[src/rtl/dcache_pkg.sv]
// Shared definitions for the direct-mapped, write-through data cache controller.
package dcache_pkg;

  localparam int unsigned ADDR_W_DEF = 7;
  localparam int unsigned DATA_W_DEF = 32;
  localparam int unsigned IDX_W_DEF  = 3;
  localparam int unsigned CNT_W      = 16;

  typedef enum logic [1:0] {
    IDLE    = 2'd0,
    RD_WAIT = 2'd1,
    WR_WAIT = 2'd2,
    WR_DONE = 2'd3
  } state_t;

endpackage

[src/rtl/dcache_array.sv]
// Line storage: valid bits, tags and one data word per line.
// Provides one combinational read port and one write port.
module dcache_array #(
  parameter int unsigned DATA_W = 32,
  parameter int unsigned IDX_W  = 3,
  parameter int unsigned TAG_W  = 4
) (
  input  logic              clk,
  input  logic              rst_n,
  input  logic [IDX_W-1:0]  rd_idx,
  output logic              rd_valid_c,
  output logic [TAG_W-1:0]  rd_tag_c,
  output logic [DATA_W-1:0] rd_data_c,
  input  logic              we,
  input  logic [IDX_W-1:0]  wr_idx,
  input  logic [TAG_W-1:0]  wr_tag,
  input  logic [DATA_W-1:0] wr_data
);

  localparam int unsigned LINES = 2 ** IDX_W;

  logic [LINES-1:0]  valid;
  logic [TAG_W-1:0]  tag_mem  [LINES];
  logic [DATA_W-1:0] data_mem [LINES];

  // Only the valid bits are cleared; stale tags/data are masked by valid.
  always_ff @(posedge clk) begin
    if (!rst_n) begin
      valid <= '0;
    end else if (we) begin
      valid[wr_idx] <= 1'b1;
    end
  end

  always_ff @(posedge clk) begin
    if (we) begin
      tag_mem[wr_idx]  <= wr_tag;
      data_mem[wr_idx] <= wr_data;
    end
  end

  assign rd_valid_c = valid[rd_idx];
  assign rd_tag_c   = tag_mem[rd_idx];
  assign rd_data_c  = data_mem[rd_idx];

endmodule

[src/rtl/dcache_ctrl.sv]
// Direct-mapped write-through, no-write-allocate data cache controller with
// blocking miss handling and saturating read hit/miss counters.
module dcache_ctrl
  import dcache_pkg::*;
#(
  parameter int unsigned ADDR_W = ADDR_W_DEF,
  parameter int unsigned DATA_W = DATA_W_DEF,
  parameter int unsigned IDX_W  = IDX_W_DEF
) (
  input  logic              clk,
  input  logic              rst_n,
  input  logic              core_cen,
  input  logic              core_wen,
  input  logic              core_oen,
  input  logic [ADDR_W-1:0] core_a,
  input  logic [DATA_W-1:0] core_wdata,
  output logic [DATA_W-1:0] core_rdata,
  output logic              core_stall,
  output logic              mem_req,
  output logic              mem_we,
  output logic [ADDR_W-1:0] mem_addr,
  output logic [DATA_W-1:0] mem_wdata,
  input  logic [DATA_W-1:0] mem_rdata,
  input  logic              mem_ack,
  output logic [CNT_W-1:0]  hit_cnt,
  output logic [CNT_W-1:0]  miss_cnt
);

  localparam int unsigned TAG_W = ADDR_W - IDX_W;

  state_t            state;
  state_t            prev_state;
  logic [ADDR_W-1:0] lat_addr;
  logic [DATA_W-1:0] lat_data;

  logic              req_wr_c;
  logic              req_rd_c;
  logic              hit_c;
  logic              rd_hit_c;
  logic              arr_we_c;
  logic              rd_valid_c;
  logic [IDX_W-1:0]  rd_idx_c;
  logic [TAG_W-1:0]  cmp_tag_c;
  logic [TAG_W-1:0]  rd_tag_c;
  logic [DATA_W-1:0] rd_data_c;
  logic [DATA_W-1:0] arr_wdata_c;

  assign req_wr_c = !core_cen && !core_wen;
  assign req_rd_c = !core_cen && core_wen && !core_oen;

  // Lookup uses the live core address in IDLE, the latched one while waiting.
  assign rd_idx_c  = (state == IDLE) ? core_a[IDX_W-1:0]        : lat_addr[IDX_W-1:0];
  assign cmp_tag_c = (state == IDLE) ? core_a[ADDR_W-1:IDX_W]   : lat_addr[ADDR_W-1:IDX_W];
  assign hit_c     = rd_valid_c && (rd_tag_c == cmp_tag_c);
  assign rd_hit_c  = (state == IDLE) && req_rd_c && hit_c;

  // Refill always allocates; a completed store only updates a line it hits.
  assign arr_we_c    = rst_n && mem_ack &&
                       ((state == RD_WAIT) || ((state == WR_WAIT) && hit_c));
  assign arr_wdata_c = (state == RD_WAIT) ? mem_rdata : lat_data;

  dcache_array #(
    .DATA_W (DATA_W),
    .IDX_W  (IDX_W),
    .TAG_W  (TAG_W)
  ) u_array (
    .clk        (clk),
    .rst_n      (rst_n),
    .rd_idx     (rd_idx_c),
    .rd_valid_c (rd_valid_c),
    .rd_tag_c   (rd_tag_c),
    .rd_data_c  (rd_data_c),
    .we         (arr_we_c),
    .wr_idx     (lat_addr[IDX_W-1:0]),
    .wr_tag     (lat_addr[ADDR_W-1:IDX_W]),
    .wr_data    (arr_wdata_c)
  );

  // Stall and load data must react in the request cycle, so they are combinational.
  always_comb begin
    core_stall = 1'b0;
    core_rdata = '0;
    if (rst_n) begin
      case (state)
        IDLE: begin
          core_stall = req_wr_c || (req_rd_c && !hit_c);
          if (rd_hit_c) begin
            core_rdata = rd_data_c;
          end
        end
        RD_WAIT, WR_WAIT: core_stall = 1'b1;
        default:          core_stall = 1'b0;
      endcase
    end
  end

  assign mem_addr  = lat_addr;
  assign mem_wdata = lat_data;

  always_ff @(posedge clk) begin
    if (!rst_n) begin
      state      <= IDLE;
      prev_state <= IDLE;
      lat_addr   <= '0;
      lat_data   <= '0;
      mem_req    <= 1'b0;
      mem_we     <= 1'b0;
      hit_cnt    <= '0;
      miss_cnt   <= '0;
    end else begin
      prev_state <= state;
      case (state)
        IDLE: begin
          if (req_wr_c) begin
            lat_addr <= core_a;
            lat_data <= core_wdata;
            mem_req  <= 1'b1;
            mem_we   <= 1'b1;
            state    <= WR_WAIT;
          end else if (req_rd_c && !hit_c) begin
            lat_addr <= core_a;
            mem_req  <= 1'b1;
            mem_we   <= 1'b0;
            state    <= RD_WAIT;
            if (miss_cnt != '1) begin
              miss_cnt <= miss_cnt + CNT_W'(1);
            end
          end else if (rd_hit_c && (prev_state != RD_WAIT) && (hit_cnt != '1)) begin
            hit_cnt <= hit_cnt + CNT_W'(1);
          end
        end
        RD_WAIT: begin
          if (mem_ack) begin
            mem_req <= 1'b0;
            state   <= IDLE;
          end
        end
        WR_WAIT: begin
          if (mem_ack) begin
            mem_req <= 1'b0;
            mem_we  <= 1'b0;
            state   <= WR_DONE;
          end
        end
        WR_DONE: state <= IDLE;
        default: state <= IDLE;
      endcase
    end
  end

endmodule

[config.mk]
export PLATFORM = asap7
export DESIGN_NAME = dcache_ctrl
export DESIGN_NICKNAME = d
export VERILOG_FILES = /design/src/rtl/dcache_pkg.sv /design/src/rtl/dcache_array.sv /design/src/rtl/dcache_ctrl.sv
export SDC_FILE = /design/constraint.sdc
export NUM_CORES = 1
export LEC_CHECK = 0
export BUFFER_PORTS_ARGS = -buffer_cell BUFx2_ASAP7_75t_R
export CORE_MARGIN = 1.5
export CORE_UTILIZATION = 45
export CORNER = TC
export CTS_CLUSTER_DIAMETER = 25
export DETAILED_ROUTE_END_ITERATION = 10
export SLEW_MARGIN = 10
export SYNTH_ARGS = -nofsm -noshare
export SYNTH_HDL_FRONTEND = slang
export SYNTH_SLANG_ARGS = --single-unit
[constraint.sdc]
# times in ps, capacitances in fF
create_clock -name clk -period 822 [get_ports clk]
set_clock_uncertainty 5 [all_clocks]
set_input_delay 164.4 -clock clk [delete_from_list [all_inputs] [get_ports clk]]
set_output_delay 164.4 -clock clk [all_outputs]
set_load 1 [all_outputs]
-- Word-level counts from Yosys, hierarchy flattened
Memories as Yosys holds them, arrays and structs flattened.
Index checks and enable logic that the tools add are counted.
- bits in registers: 85
- bits of input ports: 77
- RAM bits: 288
- memories: 2
- equal/unequal tests: 11
- multiplexer cells: 28
- reduce and logical (&&, ||, !) cells: 31
- $add $sub $neg: 2
- order comparisons: 3
- bitwise operators: 3
- memories (memory ; depth ; bits a word ; read ports ; clocked after memory_dff ; write ports ; line ; source):
    u_array.data_mem ; 8 ; 32 ; 1 ; 0 ; 1 ; dcache_array.sv:24 ; logic [DATA_W-1:0] data_mem [LINES];
    u_array.tag_mem ; 8 ; 4 ; 1 ; 0 ; 1 ; dcache_array.sv:23 ; logic [TAG_W-1:0] tag_mem [LINES];
- operators with widths (kind ; count):
    two-way mux 32 bit ; 4
    adder 16 x 1 -> 16 bit (second input constant) ; 2
    inequality test 16 bit (second input constant) ; 2
    two-way mux 7 bit ; 2
    logical AND 1 bit ; 13
    two-way mux 1 bit ; 10
    AND reduction 3 bit ; 3
    less-than comparator 3 x 4 -> 1 bit (second input constant) ; 2
    two-way mux 2 bit ; 4
    OR 8 bit ; 1
    case mux 2 bit (4 select lines) ; 1
    AND reduction 4 bit ; 2
    case mux 1 bit (2 select lines) ; 3
    nonzero test 2 bit ; 3
    equality test 2 bit (second input constant) ; 2
    equality test 4 bit ; 1
    zero test 1 bit ; 4
    two-way mux 4 bit ; 1
    inequality test 2 x 1 -> 1 bit (second input constant) ; 2
    inequality test 2 bit (second input constant) ; 2
    AND reduction 2 bit ; 2
    binary-select mux 1 bit (select 3 bit) ; 1
    demux 1 bit (select 3 bit) ; 1
    >= comparator 3 x 1 -> 1 bit (second input constant) ; 1
    other kinds (7) ; 9

-- Depth between registers and ports, before layout
Gate-level depths: netlist (run 1).
- word-level depth: 10
- mapped depth: 14

-- Hierarchy
From an unflattened synthesis (run 1), not the netlist that was laid out.
- cells, all modules: 2044
- area, all modules: 253.867 sq um
- modules (own cells, without submodules) (module ; seq. area each (sq um) ; cells each ; instances ; area each (sq um)):
    dcache_array ; 86.314 ; 1491 ; 1 ; 189.875
    dcache_ctrl ; 22.453 ; 553 ; 1 ; 63.992

-- Worst setup path before layout (run 1)
OpenSTA, ideal clock, no wires.
- path kind: in2out
- start: input core_a[0]
- end: output core_stall
- data arrival time: 505.0 ps
- slack: 147.6 ps
- required time: 652.6 ps
- path buffers: 2
- stages on the path: 12
- path through: BUFx2 AND4x1 AO31x2 OR5x1 OA211x2 OAI21x1 AND4x2 AND3x1 BUFx3 NOR2x2 OR4x1 AND2x2
- cells in the longest elaborated chain, start to end: 9
- elaborated cells on any way between the ends: 11
- ends and longest elaborated chain (element ; line ; source):
    from (decl) ; dcache_ctrl.sv:15 ; input logic [ADDR_W-1:0] core_a,
    two-way mux 3 bit * ; dcache_ctrl.sv:52 ; assign rd_idx_c = (state == IDLE) ? core_a[IDX_W-1:0] : lat_addr[IDX_W-1:0];
    memory read (8 x 4 bit) / binary-select mux 1 bit (select 3 bit) (equally long branches) ; -- ;
    equality test 4 bit / two-way mux 1 bit (equally long branches) ; dcache_ctrl.sv:54, dcache_array.sv:42 ;
    logical AND 1 bit * ; dcache_ctrl.sv:54 ; assign hit_c = rd_valid_c && (rd_tag_c == cmp_tag_c);
    zero test 1 bit * ; dcache_ctrl.sv:86 ; core_stall = req_wr_c || (req_rd_c && !hit_c);
    logical AND 1 bit * ; dcache_ctrl.sv:86 ;
    logical OR 1 bit * ; dcache_ctrl.sv:86 ;
    case mux 1 bit (2 select lines) * ; dcache_ctrl.sv:84 ; case (state)
    two-way mux 1 bit * ; dcache_ctrl.sv:83 ; if (rst_n) begin
    to (decl) ; dcache_ctrl.sv:18 ; output logic core_stall,
Every way passes the cells marked *; elsewhere a longest branch is shown, timed or not. The select of a mux whose other input is x is not followed.

-- Worst setup path in the final report (run 1)
- start: input core_a[0]
- end: output core_rdata[17]
- cells in the longest elaborated chain, start to end: 8
- elaborated cells on any way between the ends: 11
- ends and longest elaborated chain (element ; line ; source):
    two-way mux 3 bit * ; dcache_ctrl.sv:52 ;
    memory read (8 x 4 bit) / binary-select mux 1 bit (select 3 bit) (equally long branches) ; -- ;
    equality test 4 bit / two-way mux 1 bit (equally long branches) ; dcache_ctrl.sv:54, dcache_array.sv:42 ;
    logical AND 1 bit ; dcache_ctrl.sv:54 ;
    logical AND 1 bit ; dcache_ctrl.sv:55 ; assign rd_hit_c = (state == IDLE) && req_rd_c && hit_c;
    two-way mux 32 bit * ; dcache_ctrl.sv:87 ; if (rd_hit_c) begin
    two-way mux 32 bit * ; dcache_ctrl.sv:84 ;
    two-way mux 32 bit * ; dcache_ctrl.sv:83 ;
    to (decl) ; dcache_ctrl.sv:17 ; output logic [DATA_W-1:0] core_rdata,
Marks and branches as above.

==> impl_metrics.env, run 1 <==
export IMPL_status="completed"
export IMPL_worst_slew_pin_slew_ps=210
export IMPL_ios=183
export IMPL_cts_resized=0
export IMPL_fin_ws_ps=35.7
export IMPL_cp_num_buf_inv=4
export IMPL_dieHeight_um=27.3
export IMPL_cp_end_kind="output pin"
export IMPL_drt_iter0_markers=499
export IMPL_yosysWarnings=1
export IMPL_synthCells=2015
export IMPL_vias=18967
export IMPL_p_total_mw=1.65
export IMPL_die_w_um=27.3
export IMPL_drv_slew=0
export IMPL_drt_total_wl_um=6350
export IMPL_dr_pass1_iters=4
export IMPL_crit_chain="BUFx2, INVx2, NAND2x2, NAND2x1, OA211x2, OA31x2, AND3x1, NAND3x1, OR3x1, BUFx6f, AOI211x1, BUFx2"
export IMPL_drtAntennaViolNets=0
export IMPL_postCtsSetupBuffers=0
export IMPL_h_tree_depth=1
export IMPL_cts_buffers=22
export IMPL_relSlewSlack=0.345
export IMPL_dp_hpwl_um=3900
export IMPL_die_area_um2=746
export IMPL_wl_per_cell_um=2.79
export IMPL_crit_top_cell="BUFx2"
export IMPL_place_ws_ps=36.7
export IMPL_synth_area_top_cells="DFFHQNx1, OA21x2, NAND2x1, AND3x1, AO21x1"
export IMPL_num_rows=89
export IMPL_fin_crit_sh=0.957
export IMPL_fmax_ghz=1.27
export IMPL_ys_types=40
export IMPL_critPathKind="input port to output pin"
export IMPL_leakagePower_nw=278
export IMPL_finalSetupViolCount=0
export IMPL_n_antenna_cell=0
export IMPL_overflow=0
export IMPL_layout_nets=2161
export IMPL_clkSinkCount=373
export IMPL_clk_pin_slew_ps=18
export IMPL_grt_pass1_wl_um=9560
export IMPL_startpoint_type="input port"
export IMPL_setup_tns_ps=0
export IMPL_synth_flop_cell="DFFHQNx1"
export IMPL_crit_required_ps=653
export IMPL_grt_max_degree=72
export IMPL_period_needed_ps=786
export IMPL_critPathTopFamily="simple AND/OR/NAND/NOR gates"
export IMPL_start_util=0.457
export IMPL_hold_buffers=0
export IMPL_grt_pass1_vias=16995
export IMPL_clk_latency_ps=95
export IMPL_crit_fanout=22
export IMPL_fillers=2911
export IMPL_synth_avg_cell_area_um2=0.132
export IMPL_cts_root_buf="BUFx8"
export IMPL_drv_cap=0
export IMPL_hold_violations=0
export IMPL_synth_area_um2=266
export IMPL_via_per_inst=8.33
export IMPL_synthToLayoutAreaGrowth_pct=6.85
export IMPL_io_buffers=182
export IMPL_ir_drop_mv=1.98
export IMPL_netlist_area_leader_share=0.409
export IMPL_rsz0062_at_grt="no"
export IMPL_power_per_cell_area_nw_per_um2=5810
export IMPL_place_congestion=0.559
export IMPL_crit_path_max_incr_delay_ps=61
export IMPL_cts_max_path_buffers=3
export IMPL_drc=0
export IMPL_syn_nets=2092
export IMPL_coreArea_um2=583
export IMPL_synth_ff_latch_count=373
export IMPL_gr_usage_all_layers=0.0998
export IMPL_holdCritPathClass="flip-flop to flip-flop"
export IMPL_drive_gt1_frac=0.377
export IMPL_cts_tree="built"
export IMPL_crit_arrival_ps=617
export IMPL_slowest_stage="NAND2x2"
export IMPL_synth_async_sr_flop_share=0
export IMPL_yosys_area_top_type="DFFHQNx1"
export IMPL_ys_seq_area_frac=0.409
## logic make-up after synthesis
logic type	after synthesis	share of synthesized area
flip-flops	373	0.409
XOR/XNOR	13	0.00789
adder cells (fa/ha/maj)	1	0.000493
AND/OR/NAND/NOR	691	0.235
AO/OA/AOI/OAI	664	0.279
buffers and inverters	273	0.0691
## report_power, final
group          switching, mW  total (mW)  internal [mW]  leakage (nW)
clock                  0.197       0.423          0.226          14.3
combinational          0.208       0.447          0.239           183
sequential            0.0678       0.780          0.712          81.4
total                  0.473        1.65           1.18           278
## Yosys cell counts (34+ instances only)
| cell type | number |
|---|---|
| DFFHQNx1 | 373 |
| OA21x2 | 330 |
| NAND2x1 | 298 |
| AND3x1 | 185 |
| BUFx2 | 131 |
| AO21x1 | 112 |
| INVx1 | 92 |
| OA211x2 | 84 |
| AO221x1 | 66 |
| OR2x2 | 45 |
| NOR2x1 | 41 |
| BUFx3 | 39 |
| AOI211x1 | 34 |
## state kept, by name (all words and copies together) (netlist names)
signal            count
mem_addr              7
state                 2
mem_we                1
mem_wdata            32
mem_req               1
u_array.data_mem    256
u_array.valid         8
u_array.tag_mem      32
miss_cnt             16
hit_cnt              16
prev_state            2
## placed cells by master (no fill, tap or decap), types with 6 or more instances in the layout
master    Yosys  routed
AND2x2       31      31
AND3x1      185     185
AND4x1       14      14
AO21x1      112     112
AO221x1      66      66
AO31x2        6       6
AOI211x1     34      34
AOI21x1      17      17
BUFx16f       0      20
BUFx2       131     185
BUFx3        39      29
BUFx6f        3      12
DFFHQNx1    373     373
INVx1        92      92
NAND2x1     298     298
NAND2x2      11      11
NOR2x1       41      41
OA211x2      84      84
OA21x2      330     330
OAI21x1      10      10
OR2x2        45      45
OR3x1        27      27
OR4x1        17      17
OR5x1        10      10
XNOR2x2      12      12
## layer usage
layer / GRT usage / routed length [um] / vias to the layer above / part of all wire
M2: 0.251 / 2690 / 10654 / 0.42
M1: - / - / 7176 / -
M3: 0.190 / 2900 / 979 / 0.46
M6: 0 / 3 / 0 / 0.00047
M4: 0.0240 / 546 / 156 / 0.086
M5: 0.0221 / 210 / 2 / 0.033
M7: 0.000377 / 0 / - / 0
## final timing paths
check                        start                       to  slack [ps]  depth (start not counted)
setup / recovery         core_a[0]           core_rdata[17]          36                         12
hold / removal    u_array.valid[0]         u_array.valid[0]          49                          1
setup reg to reg          state[0]  u_array.data_mem[7][18]         193                         11
hold reg to reg   u_array.valid[0]         u_array.valid[0]          49                          1
## per-stage QoR
step                      utilization  area, um2  hold WS, ps  instances
after floorplan                     -        266         47.1       2015
final                           0.488        284         49.4       2277
after global placement          0.471        275         48.9       2238
after detailed placement        0.471        275         49.1       2238
after CTS                       0.488        284         49.8       2277
after global routing            0.488        284         51.5       2277
## final cells by class
cell class	instances	area (um2)	share of cell area
multi-input combinational	1369	139	0.488
sequential	373	109	0.383
timing repair buffer	224	17.8	0.0625
clock buffer	34	8.76	0.0308
tap	178	5.19	0.0183
inverter	94	4.14	0.0146
clock inverter	5	0.758	0.00267
Power figures use the tool's default switching activity.
==> run 2, diff against run 1 <==
Settings changed: CORE_MARGIN 1.5 to 1, CTS_CLUSTER_DIAMETER 25 to 40.
==> run 2 against run 1 <==
Net effect:
- die area is 7.2% lower
- utilization up 0.088 points
- power is 1.4% higher
- global-route usage is 0.49 points higher
- register-to-register slack gained 7 ps
- combinational power hardly changed
- first-iteration DRC count decreased by 2.4%
- critical path depth stayed put
- critical endpoint is now core_rdata[19]
- largest power group unchanged
- highest routed layer is now M5
==> impl_metrics.env, run 2 (synthesized netlist as in run 1, its figures left out) <==
export IMPL_status="completed"
export IMPL_finalSetupViolCount=0
export IMPL_dr_pass1_iters=4
export IMPL_dp_hpwl_um=3810
export IMPL_p_comb_frac=0.269
export IMPL_final_core_util=0.489
export IMPL_fin_crit_sh=0.955
export IMPL_hold_buffers=0
export IMPL_final_common_cell="DFFHQNx1"
export IMPL_critPathKind="input port to output pin"
export IMPL_fin_ws_ps=37.4
export IMPL_synthToLayoutAreaGrowth_pct=7.04
export IMPL_drv_slew=0
export IMPL_gr_usage_all_layers=0.105
export IMPL_final_cell_mix="DFFHQNx1, OA21x2, NAND2x1"
export IMPL_ir_drop_mv=1.74
export IMPL_dieHeight_um=26.3
export IMPL_clk_pin_slew_ps=16
export IMPL_cts_resized=0
export IMPL_crit_arrival_ps=615
export IMPL_vias=19036
export IMPL_place_ws_ps=37.2
export IMPL_n_antenna_cell=0
export IMPL_rsz0062_at_grt="no"
export IMPL_h_tree_depth=1
export IMPL_p_clk_frac=0.266
export IMPL_clk_latency_ps=95
export IMPL_crit_required_ps=653
export IMPL_die_w_um=26.3
export IMPL_fmax_ghz=1.27
export IMPL_overflow=0
export IMPL_holdCritPathClass="flip-flop to flip-flop"
export IMPL_cts_buffers=22
export IMPL_grt_max_degree=74
export IMPL_cts_tree="built"
export IMPL_regMostFlops="u_array.data_mem"
export IMPL_grt_pass1_wl_um=9430
export IMPL_worst_slew_pin_slew_ps=248
export IMPL_num_rows=89
export IMPL_relSlewSlack=0.226
export IMPL_internal_power_mw=1.19
export IMPL_cts_max_path_buffers=3
export IMPL_crit_fanout=22
export IMPL_place_congestion=0.558
export IMPL_largest_reg_flops=256
export IMPL_p_seq_frac=0.465
export IMPL_drv_cap=0
export IMPL_drt_total_wl_um=6240
export IMPL_layout_nets=2159
export IMPL_die_area_um2=692
export IMPL_power_per_cell_area_nw_per_um2=5880
export IMPL_drt_iter0_markers=487
export IMPL_r2r_slack_ps=200
export IMPL_cp_end_kind="output pin"
export IMPL_p_total_mw=1.67
export IMPL_via_per_inst=8.36
export IMPL_ios=183
export IMPL_startpoint_type="input port"
export IMPL_hold_violations=0
export IMPL_drc=0
export IMPL_postCtsSetupBuffers=0
export IMPL_start_util=0.457
export IMPL_grt_pass1_vias=16838
export IMPL_switching_share=0.286
export IMPL_drtAntennaViolNets=0
export IMPL_wl_per_cell_um=2.74
export IMPL_drive_gt1_frac=0.377
export IMPL_p_sw_mw=0.478
export IMPL_stdcell_count=2276
export IMPL_coreArea_um2=583
export IMPL_setup_tns_ps=0
export IMPL_io_buffers=182
export IMPL_leakagePower_nw=278
export IMPL_cts_root_buf="BUFx8"
export IMPL_clkSinkCount=373
export IMPL_period_needed_ps=785
export IMPL_place_inst=2236
## run 2: layout make-up
| class | instances | area (um2) |
|---|---|---|
| clock buffer | 33 | 9.30 |
| clock inverter | 7 | 1.14 |
| fill | 2938 | 298 |
| inverter | 94 | 4.14 |
| multi-input combinational | 1369 | 139 |
| sequential | 373 | 109 |
| tap | 178 | 5.19 |
| timing repair buffer | 222 | 17.4 |
## run 2: critical path: stages
cell and delay (ps):
BUFx2 35, INVx2 45, NAND2x2 45, NAND2x1 28
OA211x2 51, OA31x2 30, AND3x1 28, NAND3x1 38
OR3x1 29, BUFx3 52, AOI211x1 22, BUFx2 28
## run 2: power groups by stage
stage | Combinational (mW) | Clock, mW | Sequential [mW]
floorplan | 0.400 | 0 | 0.791
global placement | 0.446 | 0 | 0.797
detailed placement | 0.447 | 0 | 0.798
CTS | 0.450 | 0.450 | 0.779
global route | 0.471 | 0.464 | 0.783
finish | 0.450 | 0.445 | 0.779
## run 2: worst paths after layout
check	startpoint	to	cells after the start
max	core_a[0]	core_rdata[19]	12
min	u_array.valid[5]	u_array.valid[5]	1
max reg2reg	state[0]	u_array.data_mem[5][27]	11
min reg2reg	u_array.valid[5]	u_array.valid[5]	1
## run 2: through the flow
stage               hold WS [ps]  instance area [um2]
floorplan                   47.1                  266
global placement            49.1                  274
detailed placement          49.3                  274
CTS                         49.3                  285
global route                50.9                  285
finish                      49.0                  285
## run 2: metal layers
metal	wire length, um	global-route usage	vias up
M1	-	-	7173
M2	2600	0.264	10580
M3	2870	0.200	1120
M4	621	0.0281	163
M5	150	0.0186	0
M6	0	0	0
M7	0	0	-
==> run 3, diff against run 2 <==
Settings changed: ABC_AREA set to 1, CAP_MARGIN set to 20.
==> run 3 against run 2 <==
Net effect:
- setup slack got worse by 4.0 ps
- register-to-register slack got worse by 61 ps
- die area increased by 4.7%
- clock power decreased by 8.3%
- non-clock buffer count decreased by 1
- area after synthesis increased by 5.1%
- highest routed layer unchanged
- global-route usage increased by 0.18 points
- sequential share of layout area decreased by 1.1 points
- flip-flop and latch count unchanged
==> impl_metrics.env, run 3 <==
export IMPL_synthCells=2152
export IMPL_rsz0062_at_grt="no"
export IMPL_synthTopCellsByCount="AO21x1, DFFHQNx1, OAI21x1"
export IMPL_io_buffers=182
export IMPL_internal_power_mw=1.06
export IMPL_startpoint_type="flip-flop"
export IMPL_n_antenna_cell=0
export IMPL_fin_crit_sh=0.959
export IMPL_wl_per_cell_um=2.80
export IMPL_place_congestion=0.555
export IMPL_drive_gt1_frac=0.185
export IMPL_drv_cap=0
export IMPL_start_util=0.458
export IMPL_final_common_cell="AO21x1"
export IMPL_syn_nets=2229
export IMPL_dp_hpwl_um=4020
export IMPL_yosysMostFrequentCell="AO21x1"
export IMPL_final_core_util=0.480
export IMPL_yosysWarnings=1
export IMPL_cts_buffers=22
export IMPL_crit_fanout=40
export IMPL_m4_length_um=511
export IMPL_p_clk_frac=0.259
export IMPL_yosys_area_top_type="DFFHQNx1"
export IMPL_crit_arrival_ps=619
export IMPL_slowest_stage="DFFHQNx2"
export IMPL_hold_violations=0
export IMPL_p_seq_frac=0.436
export IMPL_holdCritPathClass="flip-flop to flip-flop"
export IMPL_p_comb_frac=0.305
export IMPL_cts_max_path_buffers=3
export IMPL_crit_path_max_incr_delay_ps=95
export IMPL_drtAntennaViolNets=0
export IMPL_gr_usage_all_layers=0.106
export IMPL_regMostFlops="u_array.data_mem"
export IMPL_switching_share=0.330
export IMPL_clkSinkCount=373
export IMPL_crit_chain="NAND2x2, INVx3, AOI21x1, BUFx4f, OAI21x1, NOR2x1, OAI21x1, NAND3x1, NOR2x2, NAND3x1, BUFx3, AOI211x1, BUFx2"
export IMPL_overflow=0
export IMPL_cp_end_kind="output pin"
export IMPL_die_w_um=26.9
export IMPL_postCtsSetupBuffers=0
export IMPL_power_per_cell_area_nw_per_um2=5370
export IMPL_grt_busiest_layer="M2"
export IMPL_grt_use_m3=0.216
export IMPL_largest_reg_flops=256
export IMPL_relSlewSlack=0.237
export IMPL_finalSetupViolCount=0
export IMPL_drt_total_wl_um=6630
export IMPL_drc=0
export IMPL_die_area_um2=725
export IMPL_netlist_area_leader_share=0.389
export IMPL_place_ws_ps=65.4
export IMPL_synth_flop_cell="DFFHQNx1"
export IMPL_ys_seq_area_frac=0.389
export IMPL_synth_ff_latch_count=373
export IMPL_critPathKind="flip-flop to output pin"
export IMPL_grt_use_m2=0.267
export IMPL_fin_ws_ps=33.4
export IMPL_status="completed"
export IMPL_dr_wl_m3_um=3210
export IMPL_ir_drop_mv=1.96
export IMPL_grt_pass1_vias=17737
export IMPL_p_sw_mw=0.520
export IMPL_crit_required_ps=653
export IMPL_synth_avg_cell_area_um2=0.130
export IMPL_dr_pass1_iters=4
export IMPL_grt_pass1_wl_um=10000
export IMPL_num_rows=91
export IMPL_cts_tree="built"
export IMPL_vias=19582
export IMPL_grtUsagem4=0.0188
export IMPL_via_per_inst=8.27
export IMPL_h_tree_depth=1
export IMPL_m2_length_um=2760
export IMPL_hold_buffers=0
export IMPL_synth_area_top_cells="DFFHQNx1, AO21x1, OAI21x1, BUFx2, AOI21x1"
export IMPL_synth_area_um2=279
export IMPL_setup_tns_ps=0
export IMPL_drv_slew=0
export IMPL_drt_iter0_markers=475
export IMPL_period_needed_ps=789
export IMPL_synth_async_sr_flop_share=0
export IMPL_ios=183
export IMPL_final_cell_mix="AO21x1, DFFHQNx1, OAI21x1"
export IMPL_clk_pin_slew_ps=16
export IMPL_dieHeight_um=26.9
export IMPL_layout_nets=2249
export IMPL_synthToLayoutAreaGrowth_pct=4.94
export IMPL_fmax_ghz=1.27
export IMPL_worst_slew_pin_slew_ps=244
export IMPL_leakagePower_nw=260
export IMPL_clk_latency_ps=96
export IMPL_grt_max_degree=112
export IMPL_cts_root_buf="BUFx8"
export IMPL_coreArea_um2=610
export IMPL_ys_types=28
==> run 3: kinds of logic (layout without fill, tap and decap cells) <==
family / Yosys count / after routing / synth area share
AOI/OAI and AO/OA: 1154 / 1154 / 0.418
xor gates and xnor gates: 29 / 29 / 0.0166
buffers and inverters: 349 / 384 / 0.0837
DFF: 373 / 373 / 0.389
and+or+nand+nor: 247 / 247 / 0.0923
==> run 3: power by group through the flow <==
stage | Sequential (mW) | Combinational (mW) | Clock [mW]
floorplan | 0.696 | 0.441 | 0
global placement | 0.705 | 0.478 | 0
detailed placement | 0.706 | 0.480 | 0
CTS | 0.688 | 0.482 | 0.411
global route | 0.689 | 0.504 | 0.426
finish | 0.687 | 0.480 | 0.408
==> run 3: area by class of cell <==
type / count / area, um2
Inverter: 124 / 5.60
Clock inverter: 6 / 0.991
Multi-Input combinational cell: 1430 / 147
Timing Repair Buffer: 221 / 17.1
Tap cell: 182 / 5.31
Clock buffer: 33 / 8.21
Sequential cell: 373 / 109
Fill cell: 2990 / 317
==> run 3: critical path: cells and delay by family (launching register included) <==
| family | cells | cell delay, ps |
|---|---|---|
| AND/OR/NAND/NOR | 5 | 133 |
| flip-flops | 1 | 95 |
| AO/OA/AOI/OAI | 4 | 96 |
| buffers and inverters | 4 | 166 |
==> run 3: final timing paths <==
check               from                      end  slack (ps)  cells past startpoint
max reg2reg     state[1]  u_array.data_mem[0][17]         139                     14
max             state[1]           core_rdata[16]          33                     13
min          hit_cnt[15]              hit_cnt[15]          48                      1
min reg2reg  hit_cnt[15]              hit_cnt[15]          48                      1
==> run 3: routing by layer <==
layer  up-vias  share of wire
M6           0              0
M1        7404              -
M5           0          0.021
M7           -              0
M2       11052           0.42
M4         116          0.077
M3        1010           0.49
==> run 3: stage by stage <==
step,cell area [um2],cells,hold slack (ps),total power [mW]
2_1_floorplan,279,2152,47.0,1.14
3_3_place_gp,284,2330,48.4,1.18
3_5_place_dp,284,2330,48.8,1.19
4_1_cts,293,2369,48.8,1.58
5_1_grt,293,2369,50.5,1.62
6_report,293,2369,48.2,1.58
==> run 3: what timing repair did <==
item	4_1_cts	5_1_grt
endpoints found under the setup margin	13	25
gates resized for setup	1	4
cloned	0	0
